## config.mk

```make
export PLATFORM = asap7
export DESIGN_NAME = bellek_erisim_birimi
export DESIGN_NICKNAME = d
export VERILOG_FILES = /design/src/rtl/bellek_erisim_pkg.sv /design/src/rtl/bellek_erisim_birimi_veri_hizalayici.sv /design/src/rtl/bellek_erisim_birimi.sv
export SDC_FILE = /design/constraint.sdc
export NUM_CORES = 1
export LEC_CHECK = 0
export BUFFER_PORTS_ARGS = -buffer_cell BUFx2_ASAP7_75t_R
export CORE_MARGIN = 1.2
export CORE_UTILIZATION = 55
export CORNER = TC
export CTS_BUF_LIST = BUFx8_ASAP7_75t_R
export DETAILED_ROUTE_END_ITERATION = 16
export PLACE_DENSITY = 0.82
export SYNTH_ARGS = -nofsm -noshare
export SYNTH_HDL_FRONTEND = slang
export SYNTH_SLANG_ARGS = --single-unit
```

## constraint.sdc

```tcl
# times in ps, capacitances in fF
create_clock -name clk -period 360 [get_ports clk]
set_input_delay 72 -clock clk [delete_from_list [all_inputs] [get_ports clk]]
set_output_delay 72 -clock clk [all_outputs]
set_load 1 [all_outputs]
```

## src/rtl/bellek_erisim_pkg.sv

```systemverilog
// Shared types and constants for the load/store access unit.
package bellek_erisim_pkg;

    typedef enum logic [1:0] {
        BOSTA = 2'd0,
        OKU   = 2'd1,
        YAZ   = 2'd2,
        YANIT = 2'd3
    } durum_t;

    // RISC-V funct3 encodings for loads/stores
    localparam logic [2:0] TIP_B  = 3'b000;
    localparam logic [2:0] TIP_H  = 3'b001;
    localparam logic [2:0] TIP_W  = 3'b010;
    localparam logic [2:0] TIP_BU = 3'b100;
    localparam logic [2:0] TIP_HU = 3'b101;

    // Stores only come in B/H/W; loads additionally have the unsigned forms.
    function automatic logic tip_gecersiz(input logic yaz, input logic [2:0] tip);
        if (yaz) begin
            return !(tip == TIP_B || tip == TIP_H || tip == TIP_W);
        end
        return !(tip == TIP_B || tip == TIP_H || tip == TIP_W ||
                 tip == TIP_BU || tip == TIP_HU);
    endfunction

    // Natural alignment by access size, taken from funct3[1:0].
    function automatic logic hizasiz(input logic [2:0] tip, input logic [1:0] adres_dusuk);
        case (tip[1:0])
            2'b01:   return adres_dusuk[0];
            2'b10:   return |adres_dusuk;
            default: return 1'b0;
        endcase
    endfunction

endpackage

```

## src/rtl/bellek_erisim_birimi_veri_hizalayici.sv

```systemverilog
// Lane extraction/extension for loads and lane merge for sub-word stores.
module veri_hizalayici
    import bellek_erisim_pkg::*;
(
    input  logic [31:0] kelime_i,
    input  logic [1:0]  bayt_sec_i,
    input  logic [2:0]  tip_i,
    input  logic [31:0] yaz_veri_i,
    output logic [31:0] yukle_veri_o,
    output logic [31:0] birlesik_kelime_o
);

    logic [7:0]  bayt;
    logic [15:0] yarim;

    // Pick the addressed lane and sign/zero extend it for loads.
    always_comb begin
        bayt  = kelime_i[{bayt_sec_i, 3'b000} +: 8];
        yarim = bayt_sec_i[1] ? kelime_i[31:16] : kelime_i[15:0];
        case (tip_i)
            TIP_B:   yukle_veri_o = {{24{bayt[7]}}, bayt};
            TIP_BU:  yukle_veri_o = {24'h0, bayt};
            TIP_H:   yukle_veri_o = {{16{yarim[15]}}, yarim};
            TIP_HU:  yukle_veri_o = {16'h0, yarim};
            default: yukle_veri_o = kelime_i;
        endcase
    end

    // Overlay the right-aligned store data onto the addressed lane.
    always_comb begin
        birlesik_kelime_o = kelime_i;
        case (tip_i[1:0])
            2'b00: birlesik_kelime_o[{bayt_sec_i, 3'b000} +: 8] = yaz_veri_i[7:0];
            2'b01: begin
                if (bayt_sec_i[1]) begin
                    birlesik_kelime_o[31:16] = yaz_veri_i[15:0];
                end else begin
                    birlesik_kelime_o[15:0] = yaz_veri_i[15:0];
                end
            end
            default: birlesik_kelime_o = yaz_veri_i;
        endcase
    end

endmodule

```

## src/rtl/bellek_erisim_birimi.sv

```systemverilog
// Load/store access unit in front of the word-wide main memory.
module bellek_erisim_birimi
    import bellek_erisim_pkg::*;
#(
    parameter int unsigned             ADRES_BIT       = 32,
    parameter logic [ADRES_BIT-1:0]    BASLANGIC_ADRES = 32'h8000_0000,
    parameter int unsigned             BELLEK_SATIR    = 2048
) (
    input  logic                 clk,
    input  logic                 rst,
    input  logic                 istek_gecerli,
    output logic                 istek_hazir,
    input  logic                 istek_yaz,
    input  logic [2:0]           istek_tip,
    input  logic [ADRES_BIT-1:0] istek_adres,
    input  logic [31:0]          istek_veri,
    output logic                 yanit_gecerli,
    input  logic                 yanit_hazir,
    output logic [31:0]          yanit_veri,
    output logic                 yanit_hata,
    output logic [ADRES_BIT-1:0] bellek_adres,
    input  logic [31:0]          bellek_oku_veri,
    output logic [31:0]          bellek_yaz_veri,
    output logic                 bellek_yaz_gecerli
);

    durum_t               durum_q, durum_d;
    logic [1:0]           bayt_sec_q, bayt_sec_d;
    logic [2:0]           tip_q, tip_d;
    logic                 yaz_q, yaz_d;
    // Holds the raw store data after acceptance, then the merged word after OKU.
    logic [31:0]          yaz_kelime_q, yaz_kelime_d;
    logic [31:0]          yanit_veri_q, yanit_veri_d;
    logic                 yanit_hata_q, yanit_hata_d;
    logic [ADRES_BIT-1:0] bellek_adres_q, bellek_adres_d;

    logic [ADRES_BIT-1:0] ofset;
    logic                 hata;
    logic [31:0]          yukle_veri;
    logic [31:0]          birlesik_kelime;

    veri_hizalayici u_hizalayici (
        .kelime_i          (bellek_oku_veri),
        .bayt_sec_i        (bayt_sec_q),
        .tip_i             (tip_q),
        .yaz_veri_i        (yaz_kelime_q),
        .yukle_veri_o      (yukle_veri),
        .birlesik_kelime_o (birlesik_kelime)
    );

    // Acceptance-time error check: illegal type, misalignment, or outside the window.
    always_comb begin
        ofset = istek_adres - BASLANGIC_ADRES;
        hata  = tip_gecersiz(istek_yaz, istek_tip) ||
                hizasiz(istek_tip, istek_adres[1:0]) ||
                (ofset >= ADRES_BIT'(BELLEK_SATIR));
    end

    // Next-state and datapath updates for the access FSM.
    always_comb begin
        durum_d        = durum_q;
        bayt_sec_d     = bayt_sec_q;
        tip_d          = tip_q;
        yaz_d          = yaz_q;
        yaz_kelime_d   = yaz_kelime_q;
        yanit_veri_d   = yanit_veri_q;
        yanit_hata_d   = yanit_hata_q;
        bellek_adres_d = bellek_adres_q;
        case (durum_q)
            BOSTA: begin
                if (istek_gecerli) begin
                    bayt_sec_d   = istek_adres[1:0];
                    tip_d        = istek_tip;
                    yaz_d        = istek_yaz;
                    yaz_kelime_d = istek_veri;
                    yanit_veri_d = '0;
                    yanit_hata_d = 1'b0;
                    if (hata) begin
                        yanit_hata_d = 1'b1;
                        durum_d      = YANIT;
                    end else begin
                        // Memory address is only refreshed for real memory cycles.
                        bellek_adres_d = {istek_adres[ADRES_BIT-1:2], 2'b00};
                        durum_d = (istek_yaz && istek_tip == TIP_W) ? YAZ : OKU;
                    end
                end
            end
            OKU: begin
                if (yaz_q) begin
                    yaz_kelime_d = birlesik_kelime;
                    durum_d      = YAZ;
                end else begin
                    yanit_veri_d = yukle_veri;
                    durum_d      = YANIT;
                end
            end
            YAZ: durum_d = YANIT;
            YANIT: begin
                if (yanit_hazir) begin
                    durum_d = BOSTA;
                end
            end
            default: durum_d = BOSTA;
        endcase
    end

    // State and latch registers; reset aborts whatever access is in flight.
    always_ff @(posedge clk or posedge rst) begin
        if (rst) begin
            durum_q        <= BOSTA;
            bayt_sec_q     <= '0;
            tip_q          <= '0;
            yaz_q          <= 1'b0;
            yaz_kelime_q   <= '0;
            yanit_veri_q   <= '0;
            yanit_hata_q   <= 1'b0;
            bellek_adres_q <= '0;
        end else begin
            durum_q        <= durum_d;
            bayt_sec_q     <= bayt_sec_d;
            tip_q          <= tip_d;
            yaz_q          <= yaz_d;
            yaz_kelime_q   <= yaz_kelime_d;
            yanit_veri_q   <= yanit_veri_d;
            yanit_hata_q   <= yanit_hata_d;
            bellek_adres_q <= bellek_adres_d;
        end
    end

    assign istek_hazir        = !rst && (durum_q == BOSTA);
    assign yanit_gecerli      = (durum_q == YANIT);
    assign yanit_veri         = yanit_veri_q;
    assign yanit_hata         = yanit_hata_q;
    assign bellek_adres       = bellek_adres_q;
    assign bellek_yaz_veri    = yaz_kelime_q;
    // Write enable follows the state so an async reset in YAZ drops it at once.
    assign bellek_yaz_gecerli = (durum_q == YAZ);

endmodule

```

==> impl.org, run 1 <==
** Die
- Measured along the x axis, the die boundary spans approximately 15 um.
- Area enclosed by the die boundary :: about 230 sq um
- Row generation in the floorplan step produced between 40 and 50 rows.
- Total core area :: roughly 160 sq um
- 204 I/O pins were placed.
- Vert. Die Dim :: ~15 um
- For this configuration, the core starts out at a cell density of 0.565.

** STA
- Adding up every negative setup slack in the final design gives 0 ps.
- Headroom to the max-slew limit came out at 0.651.
- The number of failing hold endpoints at the final stage was 0.
- Max-slew violation count :: 0
- Share of the clock period used by the worst path after layout :: 0.867
- At the pin with the least slew margin, the transition time is between 100 and 150 ps.
- Unrepaired setup endpoints after global routing :: no
- Maximum operating frequency :: about 3200 MHz
- Counting I/O delays and the setup requirement, the final critical path takes 312 ps.
- The clock arrives with between 3 and 4 ps of skew.
- Setup Viol. Count Final :: 0
- Setup ws final :: around 48 ps

** Global route
- The via count of the first global-routing pass is 6785.
- Global-route wire length before repair :: 3450 um
- Entering global routing, the biggest net connects 73 pins.
- For this run, global-route usage on M2 was measured as 0.259.
- GRT Overall Usage :: 0.119
- M4 track demand over resource in global routing :: 0.0484
- Busiest layer in global routing :: M2
- Grt ovf :: 0
- In the global route stage, M3 resource usage came out at 0.231.

** Power and ir drop
- Dividing total power by cell area gives a power density of 15700 mW/mm^2.
- Overall power consumption after layout is estimated at ~1700 uW.
- The analysis attributes to cell leakage a power of ~0.076 uW.
- IR drop worst, VDD :: about 4600 uV

** Place
- After detailed placement, the total cell area comes to ~110 sq um.
- Half-perimeter wire length after placement :: 1810 um
- Post-Place Worst Slack :: approximately 34 ps
- IO buf count :: around 200
- Number of placed cells counting well taps :: around 1000
- The congestion estimate from routability-driven global placement came to 0.627.

** Worst setup path
- Worst Path Max Fanout :: 32
- Nature of the critical path endpoint :: register
- STA classifies the critical path startpoint as a register.
- For this run, the slowest stage of the critical path takes between 80 and 90 ps.
- For the worst setup path, the data required time is ~400 ps.
- The critical path is of the reg -> reg type.
- Slowest stage cell, crit path :: DFFASRHQNx1
- The most numerous cell type found on the critical path is NOR2x1.
- Chain of cells forming the critical path :: AND3x1, NOR2x1, BUFx6f, NOR2x1, AO31x2
- Crit path DAT :: about 350 ps

** Clock tree
- CTS placed an instance of BUFx8 at the clock tree root.
- Counting the buffers created by CTS gives 9.
- Clock edge transition at the registers on the reported setup and hold paths :: 19 ps
- Post-cts gate resize count :: 0
- In this run the post-CTS setup repair buffer count came out at 0.
- In this run the deepest clock path goes through 2 buffers.
- For the worst-skew pair, the clock arrives at the later sink with an insertion delay of 55 ps.
- The number of hold buffers added after CTS was 0.
- CTS saw between 100 and 150 sinks.
- TritonCTS built the clock tree.
- Count of H-tree levels built during CTS :: 3

** Logic synthesis
- Sequential fraction of the synthesis area :: 0.441
- By area the synthesized netlist is led by DFFASRHQNx1, INVx1, OAI22x1, OA21x2, AO32x1.
- Area share of the largest cell type after synthesis :: 0.441
- Count of mapped cells out of synthesis :: 634
- Total of flip-flops plus latches after synthesis :: around 100
- Dividing the synthesized area by the synthesized cell count gives 0.140 sq um.
- Among all cell types in the netlist, the one instantiated most often is INVx1.
- Synth warn :: 1
- Synth cell count leaders :: INVx1, DFFASRHQNx1, OA21x2
- The synthesized netlist contains 33 unique library cells.
- Summing every instance area after synthesis gives approximately 89 sq um.
- Most common flop cell mapped by yosys :: DFFASRHQNx1
- Cell accounting for the most synthesized area :: DFFASRHQNx1
- Share of synthesized flip-flops with an asynchronous set or reset :: 1.00

** Layout
- In the final layout, the share of cells above drive strength 1 is 0.368.
- The number of antenna diodes in the final layout is 0.
- The net count of the finished layout is roughly 1000.
- Across the whole layout, storage elements account for 39.0 sq um.
- Layout area overhead :: 24.6%
- The count of cells in the finished layout, fillers not included, comes to 1012.
- Count of fill cells added during filler insertion :: around 810
- The multi-input combinational cells in the finished layout cover a total of approximately 40 sq um.
- Final Cell Area :: ~110 sq um

** Routing
- M2 wire length :: just under 700 um
- Number of optimization iterations in the first detailed-route pass :: 4
- In the detailed route, the total length drawn on M3 is roughly 1100 um.
- For this block, the initial DRC count from the detailed router was 296.
- The count of nets left with antenna violations once routing finished came out at 0.
- Detailed routing placed a total of roughly 370 um of wire on M4.
- Dividing the detail-routed wire length by the instance count gives between 2 and 2.5 um.
- The final layout contains routed wiring with a total length of around 2200 um.
- DRC errors left :: 0
- DR vias/cell :: 7.33
- Vias after detailed routing :: 7419

** Run
- Reported max-cap violation count :: 0

** Min path
- The path class of the tightest hold or removal check is in -> async.

** Status
- Run status :: completed
-- layout by cell type (no fill, tap or decap), drive strengths merged, types with 27 or more instances in the layout --
cell	Yosys	routed
DFFASRHQN	103	103
OA21	41	41
OAI22	32	32
INV	126	131
AO32	34	34
NAND2	27	27
BUF	52	230
AND2	30	30
TIEHI	1	103
AO21	31	31
-- critical path: cells and delay by family, from the launching register on --
family | cells | cell delay (ps)
buffers and inverters | 1 | 36
AOI/OAI and AO/OA | 1 | 30
and+or+nand+nor | 3 | 123
DFF | 1 | 89
-- metal layers --
| layer | vias to the layer above | part of all wire |
|---|---|---|
| M3 | 748 | 0.47 |
| M1 | 2656 | - |
| M7 | - | 0 |
| M2 | 3877 | 0.31 |
| M4 | 138 | 0.16 |
| M5 | 0 | 0.055 |
| M6 | 0 | 0 |
-- flip-flops by register name, summed over array words and instances (netlist names) --
signal and count:
yanit_hata 1, yanit_veri 32, yaz_q 1, tip_q 3
bellek_adres 30, durum_q 2, bayt_sec_q 2, bellek_yaz_veri 32
-- metrics by stage --
step / utilization / hold slack (ps)
4_1_cts: 0.704 / 35.6
3_3_place_gp: 0.690 / 56.5
3_5_place_dp: 0.690 / 55.9
6_report: 0.704 / 34.8
5_1_grt: 0.704 / 34.5
2_1_floorplan: - / 53.9
-- power breakdown --
part	switching, uW	leakage (uW)	internal [uW]
Sequential	82.4	0.0174	459
Combinational	545	0.0557	427
Clock	116	0.00285	101
Total	743	0.0760	987
-- area by class of cell --
cell class                 count  share of cell area
inverter                     126              0.0507
tap                           92              0.0243
sequential                   103               0.354
tie                          105              0.0416
clock buffer                  10              0.0158
clock inverter                 5             0.00370
multi-input combinational    351               0.359
timing repair buffer         220               0.151
-- final timing paths --
path | startpoint | cells after the start | slack [ps] | to
worst min-delay path | rst | 2 | 35 | bellek_adres[31]
worst min register to register | bellek_adres[31] | 1 | 56 | bellek_adres[31]
worst max-delay path | durum_q[1] | 5 | 48 | bellek_yaz_veri[26]
min in group clk | istek_adres[10] | 2 | 37 | bellek_adres[10]
max in group asynchronous | rst | 3 | 214 | bellek_yaz_veri[29]
worst max register to register | durum_q[1] | 5 | 48 | bellek_yaz_veri[26]
-- kinds of logic (layout without fill, tap and decap cells) --
group,Yosys count,after routing,share of synthesized area
simple gates,133,133,0.137
flops,103,103,0.441
compound gates,218,218,0.310
other cells,2,105,0.000987
buf+inv,178,361,0.111
Power figures use the tool's default switching activity.
==> run 2: changes to the inputs <==
--- a/config.mk
+++ b/config.mk
@@ -6,6 +6,7 @@
 export NUM_CORES = 1
 export LEC_CHECK = 0
 export BUFFER_PORTS_ARGS = -buffer_cell BUFx2_ASAP7_75t_R
+export CORE_ASPECT_RATIO = 1.25
 export CORE_MARGIN = 1.2
 export CORE_UTILIZATION = 55
 export CORNER = TC
==> impl.org, run 2 (synthesis results as in run 1) <==
** Worst setup path
- STA classifies the critical path startpoint as a register.
- WP data required :: 398 ps (about the same)
- Worst R2R Path Depth :: 5 (unchanged)
- Worst Path Max Fanout :: 16 (-50%)
- Crit path DAT :: 362 ps (+12 ps)
- The worst setup path is captured at a register.
- Critical path class :: reg -> reg

** Layout
- The share of the core filled with cells in the final layout is 0.703 (-0.000752).
- Count of fill cells added during filler insertion :: 855 (+5.7%)
- The number of inserted diodes was 0 (unchanged).
- The total number of nets in the final design came to 1022 (+0.20%).
- Register Area :: 39.0 sq um (unchanged)
- Most common cell after layout, fill and taps aside :: BUFx2
- Area of the multi-input gates :: 39.7 sq um (unchanged)
- The non-filler instance count after layout was 1027 (+1.5%).
- Layout area overhead :: 25.7%
- Fraction of final layout cells sized beyond drive strength 1 :: 0.371 (+0.00205)
- Leaving out fill and tap cells, the most frequent cells in the layout are BUFx2, INVx1, DFFASRHQNx1, TIEHIx1, OA21x2.

** STA
- The worst max-slew margin expressed relative to the limit is 0.618 (-0.0324).
- Worst-Margin Slew :: 122 ps (+10.4 ps)
- Share of the clock period used by the worst path after layout :: 0.900 (+0.0338)
- Maximum operating frequency :: 3080 MHz (-3.7%)
- Max-slew violation count :: 0 (unchanged)
- The time the worst path needs with I/O delays and setup is 324 ps (+12.2 ps).
- Setup TNS :: 0 ps (unchanged)
- The largest clock skew in the final design came to 5.23 ps (+1.90 ps).
- The worst setup slack after layout came to 35.8 ps (-12.2 ps).
- Unrepaired setup endpoints after global routing :: no
- Setup Viol. Count Final :: 0 (unchanged)
- The number of failing hold endpoints at the final stage came to 0 (unchanged).
- The worst hold slack was 35.3 ps (+0.509 ps).

** Routing
- Number of optimization iterations in the first detailed-route pass :: 4 (unchanged)
- Routed length per placed instance :: 2.16 um (-2.6%)
- The M4 layer wire length in the routed design was 294 um (-20%).
- Highest routing layer actually used :: M5
- The total DRC errors in the routed layout was 0 (unchanged).
- The M2 wire length came to 705 um (+1.7%).
- The final wirelength came to 2220 um (-1.2%).
- The starting DRC count in detailed routing came to 296 (unchanged).
- The M3 layer wire length in the routed design came to 1100 um (+3.6%).
- The via density per instance is 7.13 (-2.7%).
- Antenna Nets Post-Route :: 0 (unchanged)
- Vias after detailed routing :: 7323 (-1.3%)

** Clock tree
- The worst-case clock buffer depth came to 2 (unchanged).
- Clock latency on the worst-skew pair :: 57 ps (+2 ps)
- The number of cells upsized or downsized after cts is 0 (unchanged).
- The post-cts hold buffer count is 0 (unchanged).
- Clock edge transition at the registers on the reported setup and hold paths :: 22 ps (+2 ps)
- The TritonCTS buffer count was 9 (unchanged).
- Root Driver :: BUFx8
- The H-tree level count was 3 (unchanged).
- TritonCTS clock tree :: built
- Number of buffers inserted to repair setup after CTS :: 0 (unchanged)
- Number of sinks on the clock net :: 103 (unchanged)

** Die
- Total core area :: 158 sq um (+0.97%)
- Vert. Die Dim :: 16.6 um (+9.9%)
- Number of ports placed on the die boundary :: 204 (unchanged)
- The full die area is 228 sq um (+0.17%).
- The number of cell rows was 52 (+13%).
- The starting utilization of the core area is 0.559 (-0.00540).
- Die span in x :: 13.8 um (-8.9%)

** Power and ir drop
- The total leakage power is 0.0766 uW (+0.74%).
- The worst supply voltage drop on vdd was 8390 uV (+81%).
- Pwr Density :: 15700 mW/mm^2 (about the same)

** Run
- The number of maximum-capacitance constraint violations was 0 (unchanged).

** Global route
- Grt ovf :: 0 (unchanged)
- GRT Overall Usage :: 0.116 (-0.00214)
- Vias in the first global route :: 6687 (-1.4%)
- The largest net degree at the start of global routing is 58 (-21%).
- The wire length of the first global-routing pass came to 3460 um (+0.32%).

** Place
- The weighted congestion reported at the end of routability-driven placement is 0.621 (-0.83%).
- The post-placement worst setup slack is 33.9 ps (+0.231 ps).
- IO buf count :: 201 (unchanged)
- Half-perimeter wire length after placement :: 1760 um (-2.8%)
- The instance count after placement with tap cells included is 1011 (+1.4%).

** Min path
- The tightest min-delay check is of the in -> async type.

** Status
- Run status :: completed
run 2: path summary, 6_finish.rpt:
kind                       slack (ps)        startpoint                 end
setup / recovery                   36     bayt_sec_q[1]      yanit_veri[22]
hold / removal                     35               rst    bellek_adres[16]
setup reg to reg                   36     bayt_sec_q[1]      yanit_veri[22]
hold reg to reg                    55  bellek_adres[31]    bellek_adres[31]
max in group asynchronous         215               rst  bellek_yaz_veri[9]
min in group clk                   36   istek_adres[10]    bellek_adres[10]
run 2: metal layers:
layer	global-route usage	vias to the layer above
M7	0	-
M6	0	0
M5	0.0388	0
M4	0.0376	155
M3	0.235	662
M2	0.260	3845
M1	-	2661
run 2: power breakdown:
| part | internal (uW) | switching (uW) | leakage, uW |
|---|---|---|---|
| logic | 429 | 539 | 0.0560 |
| registers | 458 | 87.2 | 0.0174 |
| clock network | 99.3 | 132 | 0.00317 |
run 2: per-stage QoR:
step / total power [uW] / cell area, sq um
after floorplan: 1310 / 93.1
after global placement: 1500 / 109
after detailed placement: 1510 / 109
after CTS: 1740 / 111
after global routing: 1810 / 111
final: 1740 / 111
run 2: layout make-up:
cell class,count,area share
Clock buffer,9,0.0141
Clock inverter,7,0.00903
Inverter,126,0.0503
Multi-Input combinational cell,351,0.356
Sequential cell,103,0.351
Tap cell,104,0.0272
Tie cell,105,0.0412
Timing Repair Buffer,222,0.151
run 2: critical path, stage by stage, from the launching register on:
cell	delay, ps
DFFASRHQNx1	103
INVx3	34
OA211x2	55
OA21x2	57
OAI22x1	24
AO32x1	27
==> run 3: changes to the inputs <==
--- a/config.mk
+++ b/config.mk
@@ -5,6 +5,7 @@
 export SDC_FILE = /design/constraint.sdc
 export NUM_CORES = 1
 export LEC_CHECK = 0
+export ABC_AREA = 1
 export BUFFER_PORTS_ARGS = -buffer_cell BUFx2_ASAP7_75t_R
 export CORE_ASPECT_RATIO = 1.25
 export CORE_MARGIN = 1.2
==> impl.org, run 3 <==
** Status
- The flow ran to the end, and the final reports show no timing, DRC or antenna violations.

** Global route
- Largest net degree at the start of global routing :: 104 (+79%)
- The via count of the first global-routing pass is 7074 (+5.8%).
- The global route total overflow was 0 (unchanged).
- The wire length of the first global-routing pass is 3620 um (+4.6%).
- GRT Overall Usage :: 0.119 (+0.00296)

** Clock tree
- Count of H-tree levels built during CTS :: 3 (unchanged)
- The worst-case clock buffer depth is 2 (unchanged).
- TritonCTS clock tree :: built
- The worst-skew pair later-pin latency came to 59 ps (about the same).
- The root buffer cell chosen for the clock tree is BUFx8.
- Number of buffers inserted to repair setup after CTS :: 0 (unchanged)
- The clock sink count was 103 (unchanged).
- Post-cts gate resize count :: 0 (unchanged)
- The clock-pin transition on the worst setup and hold timing paths came to 23 ps (+2 ps).
- Hold-fix buffer count after cts :: 0 (unchanged)
- Inserted Clock Buffers :: 9 (unchanged)

** Logic synthesis
- Synth warn :: 1 (unchanged)
- Netlist area before placement :: 94.8 sq um (+7.0%)
- The area share of the leading cell type in the synthesized netlist was 0.412 (-0.0287).
- Synth cell count leaders :: INVx1, AO21x1, DFFASRHQNx1
- Most area-consuming cells after synthesis :: DFFASRHQNx1, AO21x1, NOR2x1, INVx1, NAND2x1
- Share of synthesized flip-flops with an asynchronous set or reset :: 1.00 (unchanged)
- Sequential fraction of the synthesis area :: 0.412 (-0.0287)
- Total of flip-flops plus latches after synthesis :: 103 (unchanged)
- Cell accounting for the most synthesized area :: DFFASRHQNx1
- Most common flop cell mapped by yosys :: DFFASRHQNx1
- Avg Cell Area, Syn :: 0.127 sq um (-9.2%)
- Distinct cell type count after synthesis :: 28 (-15%)
- The cell count after synthesis was 747 (+18%).
- Yosys instantiated no cell more often than INVx1.

** Worst setup path
- Traced cell by cell, the critical path runs through INVx1, NAND2x1, INVx2, NOR2x1, AOI211x1, NOR2x1, AO21x1.
- The largest driver fanout on the critical path is 16 (unchanged).
- Critical path class :: reg -> reg
- Slowest stage cell, crit path :: AOI211x1
- The endpoint required time on the critical path was 400 ps (+2 ps).
- STA classifies the critical path startpoint as a register.
- The worst setup path is captured at a register.
- The worst stage delay on the critical path was 102 ps (about the same).
- Crit path DAT :: 385 ps (+22 ps)
- By instance count, the cell type seen most on the critical path is NOR2x1.

** Place
- IO buf count :: 201 (unchanged)
- The HPWL after detailed placement came to 1900 um (+7.7%).
- Number of placed cells counting well taps :: 1130 (+12%)
- Weighted congestion reported at the end of routability-driven placement :: 0.612 (-1.6%)

** STA
- Setup Viol. Count Final :: 0 (unchanged)
- Tightest slew margin relative to the limit :: 0.345 (-0.273)
- Setup TNS :: 0 ps (unchanged)
- Total count of hold-check failures in the final report :: 0 (unchanged)
- Layout Skew :: 4.75 ps (-0.478 ps)
- Final worst path period need :: 345 ps (+20.5 ps)
- Minimum hold slack :: 27.5 ps (-7.82 ps)
- Max-slew violation count :: 0 (unchanged)
- The slew at the pin closest to its max-slew limit came to 209 ps (+87.3 ps).
- Unrepaired setup endpoints after global routing :: no
- Share of the clock period used by the worst path after layout :: 0.957 (+0.0570)
- The maximum clock rate is 2900 MHz (-6.0%).

** Power and ir drop
- The total power after layout is 1910 uW (+9.5%).
- Static Leak :: 0.0822 uW (+7.3%)
- The ratio of total power to cell area is 16100 mW/mm^2 (+2.8%).
- The worst supply voltage drop on vdd is 6190 uV (-26%).

** Layout
- The non-filler instance count after layout is 1146 (+12%).
- The library cells used most frequently in the layout, excluding fill and tap cells, are BUFx2, INVx1, DFFASRHQNx1, TIEHIx1, AO21x1.
- Antenna diode count :: 0 (unchanged)
- Leaving out fill and tap cells, the most frequent cell in the layout is BUFx2.
- The share of the core filled with cells in the final layout is 0.710 (+0.00737).
- Fraction of final layout cells sized beyond drive strength 1 :: 0.293 (-0.0773)
- Count of fill cells added during filler insertion :: 973 (+14%)
- Layout area overhead :: 25.1%
- Layout Nets :: 1139 (+11%)

** Routing
- The M2 wire length was 749 um (+6.2%).
- The total DRC errors in the routed layout is 0 (unchanged).
- Total wire length after detailed routing :: 2370 um (+6.6%)
- The M4 layer wire length in the routed design is 297 um (+1.0%).
- The count of antenna-violating nets left after detailed routing is 0 (unchanged).
- Number of optimization iterations in the first detailed-route pass :: 4 (unchanged)
- The count of vias placed by the detailed router was 7614 (+4.0%).
- The starting DRC count in detailed routing is 216 (-27%).
- DR vias/cell :: 6.64 (-6.8%)
- The detail-routed net length per standard cell was 2.07 um (-4.5%).
- The M3 layer wire length in the routed design was 1200 um (+8.6%).

** Die
- Vert. Die Dim :: 17.1 um (+2.9%)
- Row count :: 53 (+1.9%)
- Total core area :: 167 sq um (+5.3%)
- Die span in x :: 14.1 um (+2.8%)
- The starting utilization of the core area is 0.568 (+0.00862).
- The I/O pin count came to 204 (unchanged).
- The full die area is 241 sq um (+5.8%).

** Min path
- The min-delay analysis places its worst path in the category in -> reg.

** Run
- The number of maximum-capacitance constraint violations was 0 (unchanged).
-- run 3: cell count changes in the layout (fill, tap and decap cells not counted), sizes merged, moves of 11 or more --
cell	before	now
AO32	34	7
OAI22	32	16
AOI21	10	43
AOI22	0	17
OAI21	18	40
NOR2	13	73
OA21	41	10
AO22	0	14
NAND2	27	62
AO221	17	0
INV	132	143
AND3	24	8
AO21	31	103
-- run 3: worst paths after layout --
path | from | endpoint | slack, ps | cells after the start
min in group asynchronous | rst | tip_q[0] | 57 | 3
min reg2reg | bellek_adres[31] | bellek_adres[31] | 56 | 1
max reg2reg | tip_q[0] | bellek_yaz_veri[0] | 15 | 7
max | tip_q[0] | bellek_yaz_veri[0] | 15 | 7
min | istek_adres[4] | bellek_adres[4] | 27 | 3
max in group asynchronous | rst | bellek_yaz_veri[12] | 231 | 3
-- run 3: metrics by stage --
stage	instance area [sq um]	setup slack [ps]
5_1_grt	119	3.23
6_report	119	15.3
2_1_floorplan	99.3	40.4
4_1_cts	119	22.8
3_5_place_dp	115	26.5
3_3_place_gp	115	38.8
-- run 3: power breakdown --
| part | leakage, uW | switching (uW) | internal, uW |
|---|---|---|---|
| logic | 0.0621 | 663 | 474 |
| registers | 0.0166 | 92.3 | 432 |
| clock network | 0.00349 | 144 | 104 |
-- run 3: cell families after synthesis --
family,Yosys count,synth area share
other,2,0.000923
flip-flops,103,0.412
AO/OA/AOI/OAI,260,0.300
buffers and inverters,191,0.109
AND/OR/NAND/NOR,191,0.179
-- run 3: critical path, delay by kind of cell, from the launching register on --
kind / cells / cell delay, ps
buffers and inverters: 2 / 49
and+or+nand+nor: 3 / 72
AOI/OAI and AO/OA: 2 / 125
DFF: 1 / 74
-- run 3: metal layers --
layer,vias to the layer above,GRT usage
M2,4054,0.247
M1,2869,-
M7,-,0
M6,0,0
M3,570,0.252
M4,119,0.0445
M5,2,0.0403
-- run 3: area by class of cell --
class / instances / area (sq um) / area share
multi-input cells: 451 / 45.3 / 0.383
flip-flops and latches: 103 / 39.0 / 0.329
repair buffers: 225 / 17.0 / 0.143
inverters: 140 / 6.20 / 0.0523
tie cells: 105 / 4.59 / 0.0387
well taps: 106 / 3.09 / 0.0261
clock inverters: 7 / 1.71 / 0.0144
clock buffers: 9 / 1.57 / 0.0133
